==> src/rtl/crypto_pkg.sv <==
// crypto_pkg: shared constants and FSM state type for the crypto scheduler.
package crypto_pkg;
  localparam int BYTE_W      = 8;
  localparam int DEF_NUM_REQ = 4;
  localparam int DEF_LATENCY = 5;

  typedef enum logic [1:0] {
    IDLE  = 2'd0,
    RUN   = 2'd1,
    DRAIN = 2'd2
  } state_t;
endpackage

==> src/rtl/crypto_rr_arb.sv <==
// crypto_rr_arb: one-hot round-robin grant, searching upward from pointer+1.
module crypto_rr_arb #(
  parameter int N = 4
) (
  input  logic [N-1:0]         req,
  input  logic [$clog2(N)-1:0] pointer,
  output logic [N-1:0]         grant
);
  logic found;

  // Offset k=1 is the highest priority slot, k=N wraps back to pointer itself.
  always_comb begin
    grant = '0;
    found = 1'b0;
    for (int k = 1; k <= N; k++) begin
      for (int i = 0; i < N; i++) begin
        if (!found && req[i] && (i == ((int'(pointer) + k) % N))) begin
          grant[i] = 1'b1;
          found    = 1'b1;
        end
      end
    end
  end
endmodule

==> src/rtl/crypto_sched.sv <==
// crypto_sched: round-robin scheduler feeding one shared encryption pipeline.
// Optional per-requester byte counters are enabled by CRYPTO_SCHED_STATS_EN.
module crypto_sched
  import crypto_pkg::*;
#(
  parameter int NUM_REQ = DEF_NUM_REQ,
  parameter int LATENCY = DEF_LATENCY
) (
  input  logic                      clk,
  input  logic                      rst,
  input  logic                      en,
  input  logic [NUM_REQ-1:0]        req_valid,
  input  logic [NUM_REQ*BYTE_W-1:0] req_data,
  output logic [NUM_REQ-1:0]        req_ready,
  output logic [BYTE_W-1:0]         pipe_data_in,
  input  logic [BYTE_W-1:0]         pipe_data_out,
  output logic [NUM_REQ-1:0]        rsp_valid,
  output logic [BYTE_W-1:0]         rsp_data,
  output logic                      busy,
  output logic                      idle
`ifdef CRYPTO_SCHED_STATS_EN
  ,
  input  logic                      stat_clr,
  output logic [NUM_REQ*16-1:0]     stat_count
`endif
);
  localparam int IW = $clog2(NUM_REQ);

  state_t               state, next_state;
  logic [IW-1:0]        last_grant;
  logic [NUM_REQ-1:0]   grant;
  logic [LATENCY-1:0]   tag_valid;
  logic [IW-1:0]        tag_id [LATENCY];
  logic                 transfer;
  logic [IW-1:0]        grant_id;
  logic [BYTE_W-1:0]    grant_byte;
  logic [NUM_REQ-1:0]   rsp_next;

  crypto_rr_arb #(.N(NUM_REQ)) u_arb (
    .req     (req_valid),
    .pointer (last_grant),
    .grant   (grant)
  );

  always_ff @(posedge clk or negedge rst) begin
    if (!rst) state <= IDLE;
    else      state <= next_state;
  end

  // Grants are only exposed in RUN; DRAIN waits for the tag pipe to empty.
  always_comb begin
    next_state = state;
    req_ready  = '0;
    case (state)
      IDLE: if (en) next_state = RUN;
      RUN: begin
        req_ready = grant;
        if (!en) next_state = DRAIN;
      end
      DRAIN: begin
        if (en)        next_state = RUN;
        else if (!busy) next_state = IDLE;
      end
      default: next_state = IDLE;
    endcase
  end

  assign transfer = |(req_valid & req_ready);

  always_comb begin
    grant_id   = '0;
    grant_byte = '0;
    for (int i = 0; i < NUM_REQ; i++) begin
      if (req_ready[i]) begin
        grant_id   = IW'(i);
        grant_byte = req_data[i*BYTE_W +: BYTE_W];
      end
    end
  end

  always_comb begin
    rsp_next = '0;
    for (int i = 0; i < NUM_REQ; i++) begin
      rsp_next[i] = tag_valid[LATENCY-1] && (tag_id[LATENCY-1] == IW'(i));
    end
  end

  // The response strobe is registered off the last tag stage so it lines up
  // with pipe_data_out, which becomes valid LATENCY edges after acceptance.
  always_ff @(posedge clk or negedge rst) begin
    if (!rst) begin
      last_grant   <= IW'(NUM_REQ - 1);
      pipe_data_in <= '0;
      tag_valid    <= '0;
      rsp_valid    <= '0;
      for (int s = 0; s < LATENCY; s++) tag_id[s] <= '0;
    end else begin
      rsp_valid    <= rsp_next;
      tag_valid[0] <= transfer;
      tag_id[0]    <= grant_id;
      for (int s = 1; s < LATENCY; s++) begin
        tag_valid[s] <= tag_valid[s-1];
        tag_id[s]    <= tag_id[s-1];
      end
      pipe_data_in <= transfer ? grant_byte : '0;
      if (transfer) last_grant <= grant_id;
    end
  end

  assign rsp_data = pipe_data_out;
  assign busy     = |tag_valid;
  assign idle     = (state == IDLE);

`ifdef CRYPTO_SCHED_STATS_EN
  logic [15:0] stat_cnt [NUM_REQ];

  // Clear wins over a same-cycle transfer; counts saturate at 16'hFFFF.
  always_ff @(posedge clk or negedge rst) begin
    if (!rst) begin
      for (int i = 0; i < NUM_REQ; i++) stat_cnt[i] <= '0;
    end else if (stat_clr) begin
      for (int i = 0; i < NUM_REQ; i++) stat_cnt[i] <= '0;
    end else begin
      for (int i = 0; i < NUM_REQ; i++) begin
        if (req_valid[i] && req_ready[i] && (stat_cnt[i] != 16'hFFFF))
          stat_cnt[i] <= stat_cnt[i] + 16'd1;
      end
    end
  end

  for (genvar g = 0; g < NUM_REQ; g++) begin : g_stat
    assign stat_count[g*16 +: 16] = stat_cnt[g];
  end
`endif
endmodule

==> config.mk <==
export PLATFORM = asap7
export DESIGN_NAME = crypto_sched
export DESIGN_NICKNAME = d
export VERILOG_FILES = /design/src/rtl/crypto_pkg.sv /design/src/rtl/crypto_rr_arb.sv /design/src/rtl/crypto_sched.sv
export SDC_FILE = /design/constraint.sdc
export NUM_CORES = 1
export LEC_CHECK = 0
export BUFFER_PORTS_ARGS = -buffer_cell BUFx4_ASAP7_75t_R
export CORE_ASPECT_RATIO = 0.8
export CORE_UTILIZATION = 40
export CORNER = BC
export DETAILED_ROUTE_END_ITERATION = 12
export PLACE_DENSITY = 0.8
export SLEW_MARGIN = 10
export SYNTH_ARGS = -nofsm -noshare
export SYNTH_HDL_FRONTEND = slang
export SYNTH_HIERARCHICAL = 1
export SYNTH_MINIMUM_KEEP_SIZE = 0
export SYNTH_SLANG_ARGS = --single-unit
==> constraint.sdc <==
# times in ps, capacitances in fF
create_clock -name clk -period 200 [get_ports clk]
set_input_delay 10 -clock clk [delete_from_list [all_inputs] [get_ports clk]]
set_output_delay 10 -clock clk [all_outputs]
set_load 3 [all_outputs]
==> run_results.csv, run 1 <==
group,metric,value,unit
outcome,status,"finished, violations left",
outcome,violations,"negative setup slack",
placed_design,io_buffer_count,56,
synthesis,syn_area_per_cell,0.147,um2
power_and_ir_drop,internal-power,0.589,mW
drt,wirelength_m2,174,um
die,num_rows,24,
synthesis,synth_cells,152,
sta,fin_worst_skew,2.68,ps
clock_tree,root_buffer,"BUFx2",
clock_tree,htreeDepth,2,
clock_tree,clock_sink_count,31,
placed_design,dp_cells,283,
drt,dr.pass1.iters,4,
min_path,hp-class,"in -> reg",
drt,ant_nets,0,
synthesis,synth_seq_cells,31,
sta,worstMarginPinSlew,104,ps
die,die_y,8.68,um
sta,holdWs,1.18,ps
final_layout,design_area,33.3,um2
clock_tree,clk_latency,37,ps
critical_path,r2r_end,"pipe_data_in[3]",
critical_path,crit_type,"reg -> reg",
drt,wl_per_cell,1.53,um
power_and_ir_drop,power_switching,0.307,mW
final_layout,syn_to_final_growth,49.2,%
critical_path,cp-startpoint,"last_grant[1]",
drt,wl_m3,211,um
grt,grt_overflow,0,
power_and_ir_drop,switching_share,0.342,
synthesis,ys_warn_count,33,
final_layout,fin_nets,304,
final_layout,final_cell_count_no_fill,306,
sta,finalHoldViolCount,0,
critical_path,required,225,ps
synthesis,synth_async_sr_flop_share,1.00,
final_layout,final_common_cell,"BUFx4",
drt,drc,0,
power_and_ir_drop,ir_drop,5.91,mV
drt,viasPerCell,5.67,
synthesis,yosysSeqAreaShare,0.526,
placed_design,place_hpwl,361,um
placed_design,routabilityCongestion,0.504,
final_layout,post-route-util,0.618,
critical_path,cp_max_fo,8,
placed_design,dpl_cell_area,30.7,um2
grt,grt_max_degree,32,
clock_tree,cts_tree,"built",
drt,m4_length,51,um
critical_path,cp_data_arrival_time,238,ps
final_layout,layout-drive-gt1-share,0.488,
sta,fmax,4690,MHz
final_layout,n_fill_cell,273,
final_layout,regArea,11.8,um2
final_layout,antenna_cells,0,
sta,fin_ws,-13.4,ps
grt,grt_pass1_vias,1634,
grt,globalRouteTotalUtil,0.0658,
min_path,min_to,"pipe_data_in[6]",
drt,drt_wl_total,469,um
die,ios,73,
die,die_area,89.9,um2
power_and_ir_drop,comb_power_share,0.519,
power_and_ir_drop,leakagePower,17.0,nW
critical_path,worst_setup_path_end_kind,"flop",
final_layout,multi_input_area,7.48,um2
drt,vias,1734,
critical_path,start_kind,"flop",
sta,drv_slew,0,
clock_tree,cts_buffers,5,
final_layout,layout_common_cells,"BUFx4 (52), INVx1 (33), DFFASRHQNx1 (31), TIEHIx1 (31), BUFx6f (12)",
sta,period_needed,213,ps
die,core-area,53.9,um2
critical_path,r2r_setup_slack,-13,ps
sta,relSlewSlack,0.676,
critical_path,r2r_cells,11,
grt,grt_pass1_wl,751,um
sta,setup_viol,14,
sta,post-route-period-util,1.07,
synthesis,synth.distinct_cells,27,
synthesis,ys.flop_type,"DFFASRHQNx1",
run,drv_cap,0,
die,die_w,10.4,um
placed_design,pre_cts_ws,-1.74,ps
drt,drtIter0Drc,91,
clock_tree,clock_path_buffers,2,
power_and_ir_drop,seqPwrFrac,0.287,
die,start_util,0.414,
sta,grt_setup_unrepaired,"yes",
clock_tree,clk_pin_slew,22,ps
critical_path,r2r_start,"last_grant[1]",
power_and_ir_drop,cellPowerDensity,26900,nW/um2
synthesis,syn_area,22.3,um2
min_path,min_path_cells,3,
power_and_ir_drop,clkPwrFrac,0.194,
min_path,hold_start,"req_data[6]",
==> layer usage <==
layer,up-vias,track usage,share of wire
M5,6,0.0295,0.066
M4,51,0.0368,0.11
M6,0,0.00145,0
M2,896,0.142,0.37
M1,671,-,-
M3,110,0.116,0.45
M7,-,0,0
==> through the flow <==
step                      power (mW)  setup TNS, ps
after floorplan                0.543          -4.49
after global placement         0.664         -0.599
after detailed placement       0.666          -3.74
after CTS                      0.886           -153
after global routing           0.926           -238
final                          0.896           -148
==> critical path, stage by stage, from the launching register on <==
cell and delay (ps):
DFFASRHQNx1 41, INVx1 8, BUFx6f 14, NAND2x1 8, AO21x1 15, AOI21x1 9, BUFx6f 14, BUFx6f 12
INVx4 4, AND4x2 32, AO221x1 20, AND3x2 21
==> worst max-delay path by stage <==
stage	to	slack [ps]	cells after the start
floorplan	last_grant[0]	-0.8	9
global placement	pipe_data_in[3]	-0.6	10
detailed placement	pipe_data_in[3]	-2	10
CTS	pipe_data_in[3]	-14	11
global route	pipe_data_in[7]	-20	10
finish	pipe_data_in[3]	-13	11
==> layout make-up <==
class                           instances  share of cell area
Clock buffer                            7              0.0232
Timing Repair Buffer                   81               0.257
Tie cell                               31              0.0407
Tap cell                               48              0.0420
Clock inverter                          1             0.00219
Sequential cell                        31               0.353
Multi-Input combinational cell         67               0.225
Inverter                               40              0.0573
==> power by group through the flow <==
| stage | clock network [mW] | registers (mW) | logic, mW |
|---|---|---|---|
| after floorplan | 0 | 0.258 | 0.285 |
| after global placement | 0 | 0.261 | 0.403 |
| after detailed placement | 0 | 0.262 | 0.404 |
| after CTS | 0.175 | 0.257 | 0.453 |
| after global routing | 0.182 | 0.259 | 0.485 |
| final | 0.174 | 0.257 | 0.465 |
==> cells in the mapped netlist, types with 3 or more instances <==
master / number / area, um2
BUFx2: 8 / 0.583
NAND2x1: 3 / 0.262
BUFx6f: 4 / 0.583
DFFASRHQNx1: 31 / 11.8
AND3x2: 8 / 0.816
AND2x2: 5 / 0.437
OA211x2: 3 / 0.350
AOI21x1: 4 / 0.467
OA22x2: 8 / 1.17
AO21x1: 5 / 0.437
AND3x1: 9 / 0.787
OR2x2: 3 / 0.262
AO221x1: 8 / 1.17
INVx1: 36 / 1.57
==> registers in the layout, summed over array words and instances (netlist names) <==
signal,count
last_grant,2
tag_id,10
tag_valid,5
state,2
pipe_data_in,8
rsp_valid,4
==> cells by family (layout without fill, tap and decap cells) <==
kind of cell           count (synthesis)  count (layout)  synth area share
other                                  1              31           0.00196
and+or+nand+nor                       32              32             0.133
AOI/OAI and AO/OA                     35              35             0.199
buffers and inverters                 53             129             0.139
DFF                                   31              31             0.526
==> timing repair <==
action	CTS	global route
hold buffers	4	2
resized for setup	11	4
endpoints found under the hold margin	33	2
setup buffers	8	1
setup endpoints to repair	9	15
pin swaps	5	4
(Power assumes the default switching activity.)
==> inputs of run 2 (changes only) <==
--- a/config.mk
+++ b/config.mk
@@ -10,6 +10,7 @@
 export CORE_UTILIZATION = 40
 export CORNER = BC
 export DETAILED_ROUTE_END_ITERATION = 12
+export GPL_TIMING_DRIVEN = 0
 export PLACE_DENSITY = 0.8
 export SLEW_MARGIN = 10
 export SYNTH_ARGS = -nofsm -noshare
==> run 2 against run 1 <==
The flow still finishes with violations (negative setup slack). Final cell count increased by 2.0%. Clock-buffer cell count increased by 1. Power down 8.7%. Critical path depth shrank 1. Critical endpoint is now pipe_data_in[0]. Largest power group unchanged.
==> run_results.csv, run 2 (synthesis gave the netlist of run 1 again) <==
group,metric,value,unit
outcome,status,"finished, violations left",
outcome,violations,"negative setup slack",
clock_tree,cts_buffers,5,
grt,grt_pass1_wl,748,um
placed_design,dpl_cell_area,31.7,um2
grt,grt_pass1_vias,1685,
final_layout,layout_common_cells,"BUFx4 (62), INVx1 (32), DFFASRHQNx1 (31), TIEHIx1 (31), BUFx2 (22)",
placed_design,io_buffer_count,64,
clock_tree,root_buffer,"BUFx2",
drt,dr.pass1.iters,3,
final_layout,antenna_cells,0,
critical_path,worst_setup_path_end_kind,"flop",
die,die_y,8.68,um
power_and_ir_drop,power_switching,0.290,mW
sta,holdWs,1.35,ps
final_layout,n_fill_cell,296,
power_and_ir_drop,internal-power,0.528,mW
critical_path,cp_cell_sequence,"INVx2 > BUFx6f > NAND2x1 > AO21x1 > AOI21x1 > BUFx6f > INVx4 > AND4x2 > AO221x1 > AND3x2",
power_and_ir_drop,clkPwrFrac,0.195,
clock_tree,clk_latency,37,ps
final_layout,fin_nets,310,
clock_tree,htreeDepth,2,
critical_path,start_kind,"flop",
critical_path,cpMostUsedCell,"BUFx6f",
sta,finalHoldViolCount,0,
drt,wl_per_cell,1.50,um
clock_tree,clk_pin_slew,20,ps
min_path,hp-class,"in -> async",
placed_design,place_hpwl,371,um
die,die_area,89.9,um2
clock_tree,cts_tree,"built",
die,start_util,0.414,
sta,fin_worst_skew,2.95,ps
die,core-area,53.9,um2
drt,drtIter0Drc,89,
critical_path,r2r_end,"pipe_data_in[0]",
power_and_ir_drop,leakagePower,16.3,nW
run,drv_cap,0,
sta,fmax,4740,MHz
grt,grt_overflow,0,
sta,period_needed,211,ps
drt,drt_wl_total,467,um
final_layout,reg_top3,"tag_id (10), pipe_data_in (8), tag_valid (5)",
final_layout,layout-drive-gt1-share,0.504,
grt,globalRouteTotalUtil,0.0657,
critical_path,r2r_setup_slack,-11,ps
power_and_ir_drop,comb_power_share,0.491,
critical_path,required,223,ps
drt,drc,0,
drt,ant_nets,0,
die,num_rows,24,
critical_path,slowest_stage,"DFFASRHQNx1",
final_layout,design_area,33.3,um2
sta,post-route-period-util,1.05,
final_layout,syn_to_final_growth,49.1,%
critical_path,r2r_start,"last_grant[1]",
power_and_ir_drop,switching_share,0.355,
final_layout,post-route-util,0.617,
final_layout,largest-register,"tag_id",
power_and_ir_drop,seqPwrFrac,0.313,
power_and_ir_drop,cellPowerDensity,24600,nW/um2
placed_design,routabilityCongestion,0.515,
sta,relSlewSlack,0.702,
power_and_ir_drop,power.total,0.818,mW
clock_tree,clock_sink_count,31,
critical_path,cp_slowest_stage_delay,45,ps
sta,drv_slew,0,
sta,finalSetupTns,-83.4,ps
critical_path,r2r_cells,10,
die,ios,73,
drt,viasPerCell,5.56,
sta,setup_viol,11,
critical_path,cp_max_fo,8,
power_and_ir_drop,ir_drop,5.39,mV
sta,grt_setup_unrepaired,"yes",
final_layout,final_common_cell,"BUFx4",
critical_path,cp_data_arrival_time,234,ps
clock_tree,clock_path_buffers,2,
sta,fin_ws,-10.8,ps
sta,worstMarginPinSlew,95.5,ps
critical_path,crit_type,"reg -> reg",
grt,grt_max_degree,30,
die,die_w,10.4,um
drt,vias,1734,
final_layout,largest_register_ffs,10,
## run 2: cell count changes in the layout (fill, tap and decap cells not counted)
cell	previous run	this run
BUFx8	1	2
BUFx12	1	0
BUFx3	7	3
BUFx2	11	22
BUFx4f	4	2
INVx2	4	5
BUFx4	52	62
INVx1	33	32
BUFx6f	12	4
INVx3	3	2
## run 2: power groups by stage
stage	sequential [mW]	clock (mW)	combinational (mW)
6_report	0.256	0.160	0.402
5_1_grt	0.258	0.169	0.420
4_1_cts	0.256	0.162	0.402
3_5_place_dp	0.260	0	0.387
3_3_place_gp	0.260	0	0.384
2_1_floorplan	0.258	0	0.285
## run 2: repair_timing
item	in CTS	in global routing
hold buffers	6	1
setup endpoints to repair	11	14
gates cloned	1	0
setup buffers	2	0
gates resized for setup	3	2
pin swaps	1	1
hold endpoints to repair	33	1
## run 2: worst max path at each step
| stage | from | to | slack [ps] | depth (start not counted) |
|---|---|---|---|---|
| floorplan | last_grant[1] | last_grant[0] | -0.8 | 9 |
| global placement | last_grant[0] | pipe_data_in[7] | -16 | 8 |
| detailed placement | last_grant[0] | pipe_data_in[7] | -18 | 8 |
| CTS | last_grant[1] | pipe_data_in[0] | -11 | 10 |
| global route | last_grant[1] | pipe_data_in[0] | -17 | 10 |
| finish | last_grant[1] | pipe_data_in[0] | -11 | 10 |
## run 2: metrics by stage
stage / worst slack (ps) / cells
finish: -10.8 / 312
global route: -16.6 / 312
CTS: -10.8 / 311
detailed placement: -18.2 / 294
global placement: -16.0 / 294
floorplan: -0.838 / 182
## run 2: final cells by class
| cell class | count | area [um2] | share of cell area |
|---|---|---|---|
| flip-flops and latches | 31 | 11.8 | 0.353 |
| well taps | 48 | 1.40 | 0.0421 |
| repair buffers | 74 | 7.32 | 0.220 |
| clock buffers | 8 | 0.787 | 0.0237 |
| inverters | 40 | 1.92 | 0.0578 |
| multi-input cells | 67 | 7.48 | 0.225 |
| plain buffers | 13 | 1.25 | 0.0377 |
| tie cells | 31 | 1.36 | 0.0408 |
## run 2: worst max-delay path: cells and delay by family, from the launching register on
family | cells | cell delay [ps]
AO/OA/AOI/OAI | 3 | 46
buffers and inverters | 4 | 44
flip-flops | 1 | 44
AND/OR/NAND/NOR | 3 | 61
## run 2: layer usage
| metal | global-route usage | share of wire | routed length, um | vias up |
|---|---|---|---|---|
| M4 | 0.0395 | 0.11 | 51 | 45 |
| M2 | 0.136 | 0.35 | 164 | 899 |
| M6 | 0 | 0 | 0 | 0 |
| M3 | 0.111 | 0.44 | 207 | 107 |
| M1 | - | - | - | 683 |
| M5 | 0.0417 | 0.092 | 43 | 0 |
| M7 | 0 | 0 | 0 | - |
==> inputs of run 3 (changes only) <==
--- a/config.mk
+++ b/config.mk
@@ -9,9 +9,11 @@
 export CORE_ASPECT_RATIO = 0.8
 export CORE_UTILIZATION = 40
 export CORNER = BC
+export CTS_BUF_LIST = BUFx4_ASAP7_75t_R BUFx8_ASAP7_75t_R
 export DETAILED_ROUTE_END_ITERATION = 12
 export GPL_TIMING_DRIVEN = 0
 export PLACE_DENSITY = 0.8
+export SKIP_LAST_GASP = 1
 export SLEW_MARGIN = 10
 export SYNTH_ARGS = -nofsm -noshare
 export SYNTH_HDL_FRONTEND = slang
==> run 3 against run 2 <==
The run still ends with negative setup slack unresolved. Clock power up 19%. Critical path depth did not move. Clock skew down 1.0 ps. Utilization is 0.62 points higher. Combinational power is essentially flat. Final cell count grew 0.64%. Worst hold slack improved by 0.19 ps. Final area is 1.0% higher. Critical path type unchanged. Critical endpoint unchanged.
==> run_results.csv, run 3 (synthesis gave the netlist of run 1 again) <==
group,metric,value,unit
outcome,violations,"negative setup slack",
die,num_rows,24,
grt,grt_overflow,0,
grt,grt_pass1_vias,1665,
sta,drv_slew,0,
power_and_ir_drop,internal-power,0.561,mW
sta,setup_viol,11,
drt,drc,0,
placed_design,pre_cts_ws,-18.2,ps
drt,wl_m3,210,um
grt,use_m2,0.134,
power_and_ir_drop,seqPwrFrac,0.303,
die,die_y,8.68,um
critical_path,required,226,ps
final_layout,final_cell_count_no_fill,314,
clock_tree,htreeDepth,2,
grt,grt_util_m3,0.109,
power_and_ir_drop,switching_share,0.341,
critical_path,crit_type,"reg -> reg",
die,die_w,10.4,um
placed_design,place_hpwl,371,um
placed_design,dp_cells,294,
final_layout,fin_nets,312,
power_and_ir_drop,clkPwrFrac,0.224,
grt,globalRouteTotalUtil,0.0642,
critical_path,start_kind,"flop",
grt,grt_max_degree,32,
die,ios,73,
clock_tree,clk_pin_slew,14,ps
critical_path,worst_setup_path_end_kind,"flop",
critical_path,cp_max_fo,8,
placed_design,dpl_cell_area,31.7,um2
sta,worstMarginPinSlew,105,ps
run,drv_cap,0,
final_layout,post-route-util,0.624,
final_layout,layout-drive-gt1-share,0.508,
power_and_ir_drop,leakagePower,16.6,nW
power_and_ir_drop,ir_drop,5.69,mV
final_layout,antenna_cells,0,
drt,wirelength_m2,162,um
grt,top_usage_layer,"M2",
sta,relSlewSlack,0.670,
sta,finalHoldViolCount,0,
final_layout,layout_common_cells,"BUFx4 (67), INVx1 (32), DFFASRHQNx1 (31), TIEHIx1 (31), BUFx2 (18)",
sta,fin_ws,-9.73,ps
clock_tree,cts_tree,"built",
drt,drt_wl_total,465,um
grt,grt_pass1_wl,734,um
sta,post-route-period-util,1.05,
drt,wl_per_cell,1.48,um
drt,m4_length,50,um
final_layout,syn_to_final_growth,50.6,%
sta,fin_worst_skew,1.91,ps
power_and_ir_drop,comb_power_share,0.473,
drt,drtIter0Drc,63,
min_path,hp-class,"in -> reg",
placed_design,routabilityCongestion,0.515,
grt,grt_use_m4,0.0395,
critical_path,cp_data_arrival_time,236,ps
sta,period_needed,210,ps
clock_tree,clk_latency,40,ps
sta,fmax,4770,MHz
power_and_ir_drop,power_switching,0.290,mW
power_and_ir_drop,cellPowerDensity,25300,nW/um2
sta,grt_setup_unrepaired,"yes",
final_layout,reg_top3,"tag_id (10), pipe_data_in (8), tag_valid (5)",
die,core-area,53.9,um2
final_layout,n_fill_cell,294,
final_layout,largest_register_ffs,10,
final_layout,final_common_cell,"BUFx4",
final_layout,largest-register,"tag_id",
clock_tree,cts_buffers,5,
clock_tree,clock_path_buffers,2,
final_layout,design_area,33.6,um2
die,start_util,0.414,
die,die_area,89.9,um2
clock_tree,root_buffer,"BUFx4",
outcome,status,"finished, violations left",
drt,vias,1758,
drt,ant_nets,0,
clock_tree,clock_sink_count,31,
sta,finalSetupTns,-81.4,ps
placed_design,io_buffer_count,64,
drt,dr.pass1.iters,3,
drt,viasPerCell,5.60,
## run 3: cell types whose count changed in the layout (fill, tap and decap cells not counted)
cell / delta
BUFx4: +5
BUFx2: -4
BUFx4f: +1
## run 3: repair_timing
| action | in CTS | in global routing |
|---|---|---|
| gates resized for setup | 3 | 3 |
| hold buffers | 4 | 5 |
| endpoints found under the setup margin | 11 | 14 |
| pin swaps | 1 | 3 |
| cloned | 1 | 0 |
| endpoints found under the hold margin | 33 | 4 |
| setup buffers | 2 | 0 |
## run 3: cell type report
type	count	area (um2)	share of cell area
repair buffers	76	7.48	0.223
multi-input cells	67	7.48	0.223
flip-flops and latches	31	11.8	0.350
tie cells	31	1.36	0.0403
inverters	40	1.92	0.0573
plain buffers	13	1.25	0.0373
clock buffers	8	0.962	0.0286
well taps	48	1.40	0.0416
## run 3: power groups by stage
stage          combinational [mW]  clock (mW)  sequential [mW]
2_1_floorplan               0.285           0            0.258
3_3_place_gp                0.384           0            0.260
3_5_place_dp                0.387           0            0.260
4_1_cts                     0.401       0.192            0.257
5_1_grt                     0.421       0.200            0.260
6_report                    0.403       0.191            0.258
## run 3: path summary, 6_finish.rpt
kind                               startpoint              end  slack (ps)  cells after the start
worst max-delay path            last_grant[1]  pipe_data_in[0]         -10                     10
worst min-delay path              req_data[6]  pipe_data_in[6]           2                      3
worst max register to register  last_grant[1]  pipe_data_in[0]         -10                     10
worst min register to register      tag_id[7]        tag_id[5]          30                      1
max in group asynchronous                 rst    last_grant[1]         138                      3
min in group asynchronous                 rst  pipe_data_in[0]          11                      3
## run 3: worst max-delay path: stages (launching register included)
cell         delay (ps)
DFFASRHQNx1          43
INVx2                 8
BUFx6f               16
NAND2x1               8
AO21x1               15
AOI21x1              10
BUFx6f               15
INVx4                 5
AND4x2               32
AO221x1              21
AND3x2               21
## run 3: through the flow
step	total power, mW	hold WS, ps
2_1_floorplan	0.543	-15.8
3_3_place_gp	0.644	21.3
3_5_place_dp	0.648	21.8
4_1_cts	0.851	0.166
5_1_grt	0.881	0.0120
6_report	0.851	1.55
## run 3: metal layers
| layer | up-vias | part of all wire |
|---|---|---|
| M6 | 0 | 0 |
| M1 | 687 | - |
| M7 | - | 0 |
| M5 | 2 | 0.088 |
| M3 | 111 | 0.45 |
| M4 | 47 | 0.11 |
| M2 | 911 | 0.35 |
